### config.mk
export PLATFORM = asap7
export DESIGN_NAME = mem_xfer_engine
export DESIGN_NICKNAME = d
export VERILOG_FILES = /design/src/rtl/mem_xfer_engine.sv
export SDC_FILE = /design/constraint.sdc
export NUM_CORES = 1
export LEC_CHECK = 0
export ABC_CLOCK_PERIOD_IN_PS = 280
export CORE_ASPECT_RATIO = 1.4
export CORE_MARGIN = 2
export CORE_UTILIZATION = 60
export CORNER = BC
export CTS_CLUSTER_DIAMETER = 15
export DETAILED_ROUTE_END_ITERATION = 8
export DONT_BUFFER_PORTS = 1
export GPL_TIMING_DRIVEN = 0
export HOLD_SLACK_MARGIN = 6.0
export PLACE_DENSITY = 0.86
export SYNTH_ARGS = -nofsm -noshare
export SYNTH_HDL_FRONTEND = slang
export SYNTH_SLANG_ARGS = --single-unit
export TNS_END_PERCENT = 5
### constraint.sdc
# times in ps, capacitances in fF
create_clock -name clk -period 280 [get_ports clk]
set_input_delay 70 -clock clk [delete_from_list [all_inputs] [get_ports clk]]
set_output_delay 70 -clock clk [all_outputs]
set_load 2 [all_outputs]
### src/rtl/mem_xfer_engine.sv
// Byte-block copy engine mastering the memory system bus.
// Optional running byte checksum output: define XFER_CHECKSUM_EN.
module mem_xfer_engine #(
  parameter int LEN_W = 8
) (
  input  logic             clk,
  input  logic             reset,
  input  logic             start,
  input  logic [7:0]       src_addr,
  input  logic [7:0]       dst_addr,
  input  logic [LEN_W-1:0] length,
  input  logic [7:0]       mem_rdata,
  output logic [7:0]       mem_addr,
  output logic             mem_we,
  output logic [7:0]       mem_wdata,
  output logic             busy,
  output logic             done,
  output logic             err
`ifdef XFER_CHECKSUM_EN
  ,
  output logic [7:0]       checksum
`endif
);

  typedef enum logic [2:0] {
    IDLE,
    RD,
    WAIT,
    WR,
    DONE
  } state_t;

  state_t           state;
  logic [7:0]       src;
  logic [7:0]       dst;
  logic [LEN_W-1:0] remaining;

  function automatic logic writable(
    input logic [7:0] a
  );
    return (a >= 8'h80) && (a <= 8'hE1);
  endfunction

  always_ff @(posedge clk) begin
    if (!reset) begin
      state     <= IDLE;
      src       <= 8'h00;
      dst       <= 8'h00;
      remaining <= '0;
      mem_addr  <= 8'h00;
      mem_we    <= 1'b0;
      mem_wdata <= 8'h00;
      busy      <= 1'b0;
      done      <= 1'b0;
      err       <= 1'b0;
`ifdef XFER_CHECKSUM_EN
      checksum  <= 8'h00;
`endif
    end else begin
      unique case (state)
        IDLE: begin
          done   <= 1'b0;
          mem_we <= 1'b0;
          if (start) begin
            src       <= src_addr;
            dst       <= dst_addr;
            remaining <= length;
            err       <= 1'b0;
`ifdef XFER_CHECKSUM_EN
            checksum  <= 8'h00;
`endif
            if (length != '0) begin
              state    <= RD;
              mem_addr <= src_addr;
              busy     <= 1'b1;
            end else begin
              state <= DONE;
              done  <= 1'b1;
            end
          end
        end
        RD: begin
          state <= WAIT;
        end
        WAIT: begin
          state     <= WR;
          mem_wdata <= mem_rdata;
          // strobe only legal targets; WR reads mem_we back as the verdict
          if (writable(dst)) begin
            mem_addr <= dst;
            mem_we   <= 1'b1;
          end
        end
        WR: begin
          mem_we <= 1'b0;
          if (mem_we) begin
`ifdef XFER_CHECKSUM_EN
            checksum  <= checksum + mem_wdata;
`endif
            remaining <= remaining - LEN_W'(1);
            src       <= src + 8'd1;
            dst       <= dst + 8'd1;
            if (remaining == LEN_W'(1)) begin
              state <= DONE;
              done  <= 1'b1;
              busy  <= 1'b0;
            end else begin
              state    <= RD;
              mem_addr <= src + 8'd1;
            end
          end else begin
            err   <= 1'b1;
            state <= DONE;
            done  <= 1'b1;
            busy  <= 1'b0;
          end
        end
        DONE: begin
          done   <= 1'b0;
          mem_we <= 1'b0;
          busy   <= 1'b0;
          state  <= IDLE;
        end
        default: begin
          state <= IDLE;
        end
      endcase
    end
  end

endmodule

==> results of run 1 <==
sequential cells by signal (all words and copies together), names as in the netlist:
name	flops
src	8
err	1
mem_we	1
remaining	8
state	3
mem_addr	8
done	1
busy	1
dst	8
mem_wdata	8
through the flow:
| stage | setup WS (ps) | util, % | power [µW] | std cells | instance area, µm² |
|---|---|---|---|---|---|
| final | 62.2 | 66.1 | 781 | 449 | 47.5 |
| after global routing | 57.7 | 66.1 | 803 | 449 | 47.5 |
| after CTS | 65.7 | 66.1 | 779 | 449 | 47.5 |
| after detailed placement | 69.7 | 65.1 | 649 | 441 | 46.7 |
| after global placement | 70.5 | 65.1 | 645 | 441 | 46.7 |
| after floorplan | 81.1 | - | 615 | 367 | 44.6 |
worst paths after layout:
| check | depth (start not counted) | endpoint | slack (ps) |
|---|---|---|---|
| setup / recovery | 5 | mem_addr[5]$_SDFFE_PN0P_ | 62 |
| hold / removal | 1 | mem_wdata[5]$_SDFFE_PN0P_ | 34 |
| setup reg to reg | 5 | mem_addr[5]$_SDFFE_PN0P_ | 62 |
| hold reg to reg | 1 | mem_addr[2]$_SDFFE_PN0P_ | 42 |
synthesized netlist by cell type (2+ instances only):
cell type / instances
OR5x1: 2
DFFHQNx1: 47
OR3x1: 15
INVx1: 42
AOI221x1: 2
AO221x1: 4
AOI21x1: 11
OA211x2: 25
OAI21x1: 6
NAND3x1: 2
OR4x1: 5
AOI211x1: 5
AO21x1: 31
AO31x2: 2
AND4x2: 4
AND5x1: 2
NOR3x1: 2
OR2x2: 5
AND3x1: 16
AND2x2: 19
AO22x1: 5
AO32x1: 6
NAND2x1: 17
BUFx2: 23
XNOR2x2: 3
BUFx3: 5
OA21x2: 34
NOR2x1: 11
AND4x1: 7
power breakdown:
part / internal, µW / switching, µW / leakage, µW
Sequential: 311 / 30.9 / 0.00764
Clock: 57.6 / 82.1 / 0.000533
Combinational: 144 / 155 / 0.0203
Total: 513 / 268 / 0.0284
layout by cell type, fill, tap and decap left out, types with 7 or more instances in the layout:
cell,Yosys,layout
AND2x2,19,19
AND3x1,16,16
AND4x1,7,7
AO21x1,31,31
AOI21x1,11,11
BUFx2,23,30
DFFHQNx1,47,47
INVx1,42,42
NAND2x1,17,17
NOR2x1,11,11
OA211x2,25,25
OA21x2,34,34
OR3x1,15,15
cell type report:
cell class / instances / area [µm²] / area share [%]
inverters: 42 / 1.84 / 3.87
clock buffers: 8 / 0.744 / 1.57
plain buffers: 29 / 2.23 / 4.70
flip-flops and latches: 47 / 13.7 / 28.9
well taps: 74 / 2.16 / 4.55
multi-input cells: 249 / 26.8 / 56.4
kinds of logic after synthesis:
kind of cell    after synthesis
buf+inv                      71
xor+xnor                      5
flops                        47
compound gates              134
simple gates                110
routing by layer:
layer | up-vias | part of all wire [%]
M7 | - | 0
M6 | 0 | 0
M5 | 0 | 6.0
M4 | 40 | 12
M3 | 282 | 51
M2 | 1860 | 31
M1 | 1322 | -
==> flow_summary.yaml, run 1 <==
floorplan:
  ios: 55
  die_w_um: 11.3
  rows: 37
  core_um2: 71.7
  dieArea_um2: 160
  initial_core_util_pct: 62.1
  die_h_um: 14.2
detailed_routing:
  drt_first_pass_iters: 4
  avgViaCountPerCell: 7.80
  routed_wl_um: 1110
  m3WireLength_um: 561
  routedWlPerCell_um: 2.47
  ant_nets: 0
  wl_m4_um: 136
  drt-initial-drc-count: 117
  drc_errors: 0
  num_vias: 3504
  drt-m2-wl_um: 344
clock_tree:
  clockBufferDepth: 2
  root_buffer: "BUFx2"
  postCtsSetupBuffers: 0
  clock_sink_count: 47
  ctsHoldBuffers: 0
  cts_made_buffers: 5
  clkTransAtPathRegs_ps: 33
  clock_latency_ps: 43
  htree_levels: 2
  ctsResizeCount: 0
  cts_tree: "done"
power:
  p_per_area_mw_per_mm2: 16400
  p_leak_uw: 0.0284
  ir_drop_v: 0.00347
worst_setup_path:
  cp_top_family: "simple AND/OR/NAND/NOR gates"
  worstSetupPathType: "register to register"
  required_ps: 310
  max_stage_delay_ps: 56
  cp_cell_sequence: "AND4x1 -> AND5x2 -> AOI211x1 -> AND5x1 -> AOI211x1"
  critPathLaunch: "remaining[3]$_SDFFE_PN0P_"
  end_kind: "register"
  cp-start-kind: "register"
  path_max_fanout: 8
  reg2reg_from: "remaining[3]$_SDFFE_PN0P_"
  worst_path_max_delay_cell: "DFFHQNx1"
  cp.arrival_ps: 248
  crit_top_cell: "AOI211x1"
  critical_path_buf_inv_count: 0
grt:
  grt_pass1_vias: 3254
  grt_use_total_pct: 8.47
  grt_max_degree: 14
  m3_usage_pct: 18.1
  grt.busiest_layer: "M3"
  overflow: 0
  use_m2_pct: 16.1
  grt_pass1_wl_um: 1710
  gr-usage-m4_pct: 3.33
logic_synthesis:
  synth_warnings: 1
  synth_nets: 402
  synth_compound_area_share_pct: 34.5
  synth_ff_type: "DFFHQNx1"
  yosysTopAreaCell: "DFFHQNx1"
  synth_simple_gate_area_share_pct: 23.8
  synthDistinctLibCells: 38
  syn_inst: 367
  synth_area_leaders: "DFFHQNx1, OA21x2, OA211x2"
  synth_top_cell_area_share_pct: 30.8
  synthAdderAreaFrac_pct: 0
  async_flop_share_pct: 0
  ys_seq_area_share_pct: 30.8
  synth_seq_cells: 47
  synth_comb_area_leader: "compound AO/OA/AOI/OAI gates"
  avgSynthCellArea_um2: 0.121
  synthXorXnorAreaFrac_pct: 1.83
  syn_area_um2: 44.6
place:
  port_buffers: 0
  dpl.hpwl_um: 857
  gp_congestion: 0.576
job:
  cap_violations: 0
sta:
  period_share_pct: 77.8
  fin_skew_ps: 4.83
  min_period_ps: 218
  clock.fmax_ghz: 4.59
  setup_violations: 0
  fin_setup_tns_ps: 0
  slew_violations: 0
  whs_ps: 34.5
  worst_pin_slew_ps: 71.9
  rsz0062_at_grt: "no"
  slew_headroom_pct: 77.5
  hold_viol_final: 0
final_layout:
  nets: 409
  diodes: 0
  areaGrowthSynthToFinish_pct: 6.51
  layout-drive-gt1-share_pct: 36.3
  fillers: 403
status:
  outcome: "completed"
worst_hold_path:
  hold_path.class: "input pin to register"
  holdCritStartpoint: "mem_rdata[5]"
No activity file was read; power rests on OpenSTA's default activity.
==> run 2, diff against run 1 <==
--- a/config.mk
+++ b/config.mk
@@ -5,7 +5,7 @@
 export SDC_FILE = /design/constraint.sdc
 export NUM_CORES = 1
 export LEC_CHECK = 0
-export ABC_CLOCK_PERIOD_IN_PS = 280
+export ABC_CLOCK_PERIOD_IN_PS = 220
 export CORE_ASPECT_RATIO = 1.4
 export CORE_MARGIN = 2
 export CORE_UTILIZATION = 60
==> constraint.sdc (replaced) <==
# times in ps, capacitances in fF
create_clock -name clk -period 220 [get_ports clk]
set_input_delay 55 -clock clk [delete_from_list [all_inputs] [get_ports clk]]
set_output_delay 55 -clock clk [all_outputs]
set_load 2 [all_outputs]
==> flow_summary.yaml, run 2 (synthesis gave the netlist of run 1 again) <==
sta:
  finalWorstSetupSlack_ps: 10.3
  hold_viol_final: 0
  slew_headroom_pct: 83.5
  period_share_pct: 95.3
  slew_violations: 0
  setup_violations: 0
  fin_setup_tns_ps: 0
  rsz0062_at_grt: "no"
  fin_skew_ps: 4.45
  clock.fmax_ghz: 4.77
  min_period_ps: 210
  worst_pin_slew_ps: 52.9
worst_setup_path:
  end_kind: "register"
  cp.arrival_ps: 244
  worstSetupPathType: "register to register"
  worst_r2r_endpoint: "mem_addr[3]$_SDFFE_PN0P_"
  reg2reg_slack_ps: 10
  crit_end: "mem_addr[3]$_SDFFE_PN0P_"
  required_ps: 254
  path_max_fanout: 10
  cp-start-kind: "register"
  critPathLaunch: "state[1]$_SDFFE_PN0P_"
  ff2ff_path_depth: 7
  reg2reg_from: "state[1]$_SDFFE_PN0P_"
final_layout:
  diodes: 0
  nets: 410
  fin_util_pct: 66.3
  multi_input_area_um2: 26.8
  layout_commonest_cell: "DFFHQNx1"
  layout-drive-gt1-share_pct: 36.4
  final_cells: 450
  mostFrequentLayoutCells: "DFFHQNx1, INVx1, OA21x2"
  areaGrowthSynthToFinish_pct: 6.84
  fillers: 404
  seqCellArea_um2: 13.7
worst_hold_path:
  hold_depth: 1
  hold_path.class: "input pin to register"
floorplan:
  core_um2: 71.7
  die_h_um: 14.2
  die_w_um: 11.3
  ios: 55
  initial_core_util_pct: 62.1
  rows: 37
  dieArea_um2: 160
clock_tree:
  clock_latency_ps: 43
  clock_sink_count: 47
  clockBufferDepth: 2
  cts_made_buffers: 5
  clkTransAtPathRegs_ps: 29
  cts_tree: "done"
  root_buffer: "BUFx2"
  ctsResizeCount: 0
  htree_levels: 2
detailed_routing:
  routed_wl_um: 1110
  avgViaCountPerCell: 7.82
  drc_errors: 0
  routedWlPerCell_um: 2.48
  num_vias: 3517
  ant_nets: 0
  drt-initial-drc-count: 108
  wl_m4_um: 147
  m3WireLength_um: 559
  drt_first_pass_iters: 4
  drt-m2-wl_um: 338
job:
  cap_violations: 0
power:
  power_uw: 995
  p_leak_uw: 0.0287
  p_per_area_mw_per_mm2: 20900
  ir_drop_v: 0.00442
place:
  gp_congestion: 0.576
  port_buffers: 0
  dpl.hpwl_um: 857
  dp.cells: 441
  post-place-ws_ps: 9.74
grt:
  grt_pass1_wl_um: 1710
  overflow: 0
  grt_use_total_pct: 8.47
  grt_pass1_vias: 3254
  grt_max_degree: 14
status:
  outcome: "completed"
## run 2: cell types whose count changed in the layout (fill, tap and decap cells not counted), sizes merged
cell | previous run | this run
BUF | 37 | 38
## run 2: timing repair
item | 4_1_cts | 5_1_grt
setup endpoints to repair | 0 | 1
hold buffers | 0 | 0
setup buffers | 0 | 1
## run 2: how the worst min path moves through the flow
stage,start,to,slack (ps)
after floorplan,mem_addr[0]$_SDFFE_PN0P_,mem_addr[0]$_SDFFE_PN0P_,39
after global placement,mem_addr[1]$_SDFFE_PN0P_,mem_addr[1]$_SDFFE_PN0P_,40
after detailed placement,mem_addr[2]$_SDFFE_PN0P_,mem_addr[2]$_SDFFE_PN0P_,40
after CTS,mem_rdata[7],mem_wdata[7]$_SDFFE_PN0P_,19
after global routing,mem_rdata[5],mem_wdata[5]$_SDFFE_PN0P_,16
final,mem_rdata[5],mem_wdata[5]$_SDFFE_PN0P_,20
## run 2: critical path: stages (launching register included)
cell and delay [ps]:
DFFHQNx1 47, BUFx4f 22, INVx1 9, BUFx2 24, NAND2x1 27, AO221x1 23
AND5x1 31, OA21x2 17
## run 2: where the power goes
group | total [µW] | switching, µW | internal (µW)
Sequential | 435 | 39.3 | 396
Combinational | 382 | 198 | 184
Clock | 178 | 104 | 73.3
## run 2: area by class of cell
class / instances / share of cell area [%]
Sequential cell: 47 / 28.8
Buffer: 29 / 4.69
Timing Repair Buffer: 1 / 0.306
Tap cell: 74 / 4.53
Clock buffer: 8 / 1.56
Multi-Input combinational cell: 249 / 56.3
Inverter: 42 / 3.86
## run 2: metal layers
metal	global-route usage [%]	share of wire, %
M6	0	0
M2	16.1	30
M3	18.1	50
M7	0	0
M4	3.33	13
M5	3.60	6.1
## run 2: stage by stage
stage	cell area (µm²)	hold WS [ps]
after global routing	47.6	15.9
after floorplan	44.6	39.1
after detailed placement	46.7	40.3
after CTS	47.5	18.7
final	47.6	19.7
after global placement	46.7	40.5
==> run 3, diff against run 2 <==
--- a/config.mk
+++ b/config.mk
@@ -5,17 +5,18 @@
 export SDC_FILE = /design/constraint.sdc
 export NUM_CORES = 1
 export LEC_CHECK = 0
+export ABC_AREA = 1
 export ABC_CLOCK_PERIOD_IN_PS = 220
 export CORE_ASPECT_RATIO = 1.4
 export CORE_MARGIN = 2
-export CORE_UTILIZATION = 60
+export CORE_UTILIZATION = 45
 export CORNER = BC
 export CTS_CLUSTER_DIAMETER = 15
 export DETAILED_ROUTE_END_ITERATION = 8
 export DONT_BUFFER_PORTS = 1
 export GPL_TIMING_DRIVEN = 0
 export HOLD_SLACK_MARGIN = 6.0
-export PLACE_DENSITY = 0.86
+export PLACE_DENSITY = 0.7
 export SYNTH_ARGS = -nofsm -noshare
 export SYNTH_HDL_FRONTEND = slang
 export SYNTH_SLANG_ARGS = --single-unit
==> flow_summary.yaml, run 3 <==
grt:
  overflow: 0
  grt_pass1_vias: 2995
  grt_use_total_pct: 6.14
  grt_max_degree: 15
  grt_pass1_wl_um: 1520
clock_tree:
  clock_sink_count: 47
  cts_made_buffers: 5
  ctsResizeCount: 0
  clockBufferDepth: 2
  clkTransAtPathRegs_ps: 21
  ctsHoldBuffers: 0
  htree_levels: 2
  cts_tree: "done"
  postCtsSetupBuffers: 0
  clock_latency_ps: 44
  root_buffer: "BUFx4"
floorplan:
  die_w_um: 12.5
  initial_core_util_pct: 46.5
  dieArea_um2: 198
  rows: 43
  ios: 55
  core_um2: 97.2
  die_h_um: 15.9
status:
  outcome: "completed"
logic_synthesis:
  synth_ff_type: "DFFHQNx1"
  syn_inst: 384
  ys_seq_area_share_pct: 30.4
  synth_seq_cells: 47
  synth_nets: 419
  yosysTopAreaCell: "DFFHQNx1"
  syn_area_um2: 45.2
  synth_area_leaders: "DFFHQNx1, NAND2x1, OA21x2"
  synth_warnings: 1
  synth_common_cells: "INVx1, NAND2x1, DFFHQNx1, NOR2x1, OA21x2"
  synth_top_cell_area_share_pct: 30.4
  async_flop_share_pct: 0
  synthDistinctLibCells: 29
  avgSynthCellArea_um2: 0.118
sta:
  slew_violations: 0
  whs_ps: 11.6
  slew_headroom_pct: 82.5
  setup_violations: 0
  rsz0062_at_grt: "no"
  hold_viol_final: 0
  clock.fmax_ghz: 4.77
  worst_pin_slew_ps: 56.1
  fin_skew_ps: 2.80
  min_period_ps: 210
  fin_setup_tns_ps: 0
  period_share_pct: 95.4
worst_setup_path:
  cp-start-kind: "register"
  worstSetupPathType: "register to register"
  cp.arrival_ps: 247
  path_max_fanout: 10
  required_ps: 257
  end_kind: "register"
  ff2ff_path_depth: 9
power:
  ir_drop_v: 0.00591
  p_per_area_mw_per_mm2: 25000
  p_leak_uw: 0.0297
place:
  dpl.hpwl_um: 782
  gp_congestion: 0.530
  port_buffers: 0
final_layout:
  areaGrowthSynthToFinish_pct: 8.23
  layout-drive-gt1-share_pct: 25.5
  fillers: 531
  diodes: 0
  mostFrequentLayoutCells: "INVx1, NAND2x1, DFFHQNx1"
  seqCellArea_um2: 13.7
  nets: 426
  multi_input_area_um2: 27.0
detailed_routing:
  drt-initial-drc-count: 30
  ant_nets: 0
  routedWlPerCell_um: 2.04
  routed_wl_um: 976
  avgViaCountPerCell: 6.32
  drt_first_pass_iters: 3
  drc_errors: 0
  num_vias: 3019
worst_hold_path:
  hold_depth: 1
  hold_path.class: "input pin to register"
job:
  cap_violations: 0
run 3: cell types whose count changed after synthesis, moves of 5 or more:
cell and delta:
AND3x1 -8, AOI22x1 +6, AOI21x1 +10, NAND2x1 +31
AO32x1 -6, NOR2x1 +32, OA211x2 -25, OR3x1 -15
NAND2x2 +5, INVx1 +6, BUFx2 -17, OA21x2 +6
NOR2x2 +6, OAI21x1 +18
run 3: cell type report:
cell class / count / share of cell area, %
Multi-Input combinational cell: 265 / 55.2
Sequential cell: 47 / 28.0
Inverter: 54 / 5.13
Tap cell: 86 / 5.13
Buffer: 18 / 4.06
Clock buffer: 8 / 2.48
run 3: cell families after synthesis:
| kind of cell | share of synthesized area, % |
|---|---|
| AO/OA/AOI/OAI | 30.5 |
| XOR/XNOR | 0.355 |
| buffers and inverters | 9.95 |
| flip-flops | 30.4 |
| AND/OR/NAND/NOR | 28.9 |
run 3: per-stage QoR:
step           instances  setup slack (ps)  cell area [µm²]  power [µW]  utilization [%]
6_report             478              10.2             48.9        1220             50.3
5_1_grt              478              3.43             48.9        1270             50.3
4_1_cts              478              11.2             48.9        1230             50.3
3_5_place_dp         470              9.00             47.7         985             49.0
3_3_place_gp         470              8.37             47.7         981             49.0
2_1_floorplan        384              23.4             45.2         936                -
run 3: critical path: stages (launching register included):
cell,delay (ps)
DFFHQNx1,59
INVx4,12
NAND2x2,11
NOR2x2,18
NAND2x1,10
NAND2x1,15
BUFx6f,19
BUFx4f,20
OA21x2,18
OA21x2,15
run 3: where the power goes:
group / internal [µW] / total, µW / switching, µW
registers: 418 / 462 / 43.8
clock network: 146 / 256 / 109
logic: 204 / 507 / 302
run 3: final timing paths:
path | from | to | slack (ps)
worst max-delay path | state[1]$_SDFFE_PN0P_ | src[4]$_SDFFE_PN0P_ | 10
worst min-delay path | mem_rdata[7] | mem_wdata[7]$_SDFFE_PN0P_ | 12
worst max register to register | state[1]$_SDFFE_PN0P_ | src[4]$_SDFFE_PN0P_ | 10
worst min register to register | dst[1]$_SDFFE_PN0P_ | dst[1]$_SDFFE_PN0P_ | 43
run 3: routing by layer:
metal / track usage (%) / up-vias / share of wire, % / wire (µm)
M1: - / 1254 / - / -
M2: 11.7 / 1599 / 35 / 338
M3: 12.9 / 132 / 49 / 477
M4: 2.47 / 34 / 9.6 / 94
M5: 2.78 / 0 / 6.8 / 66
M6: 0 / 0 / 0 / 0
M7: 0 / - / 0 / 0
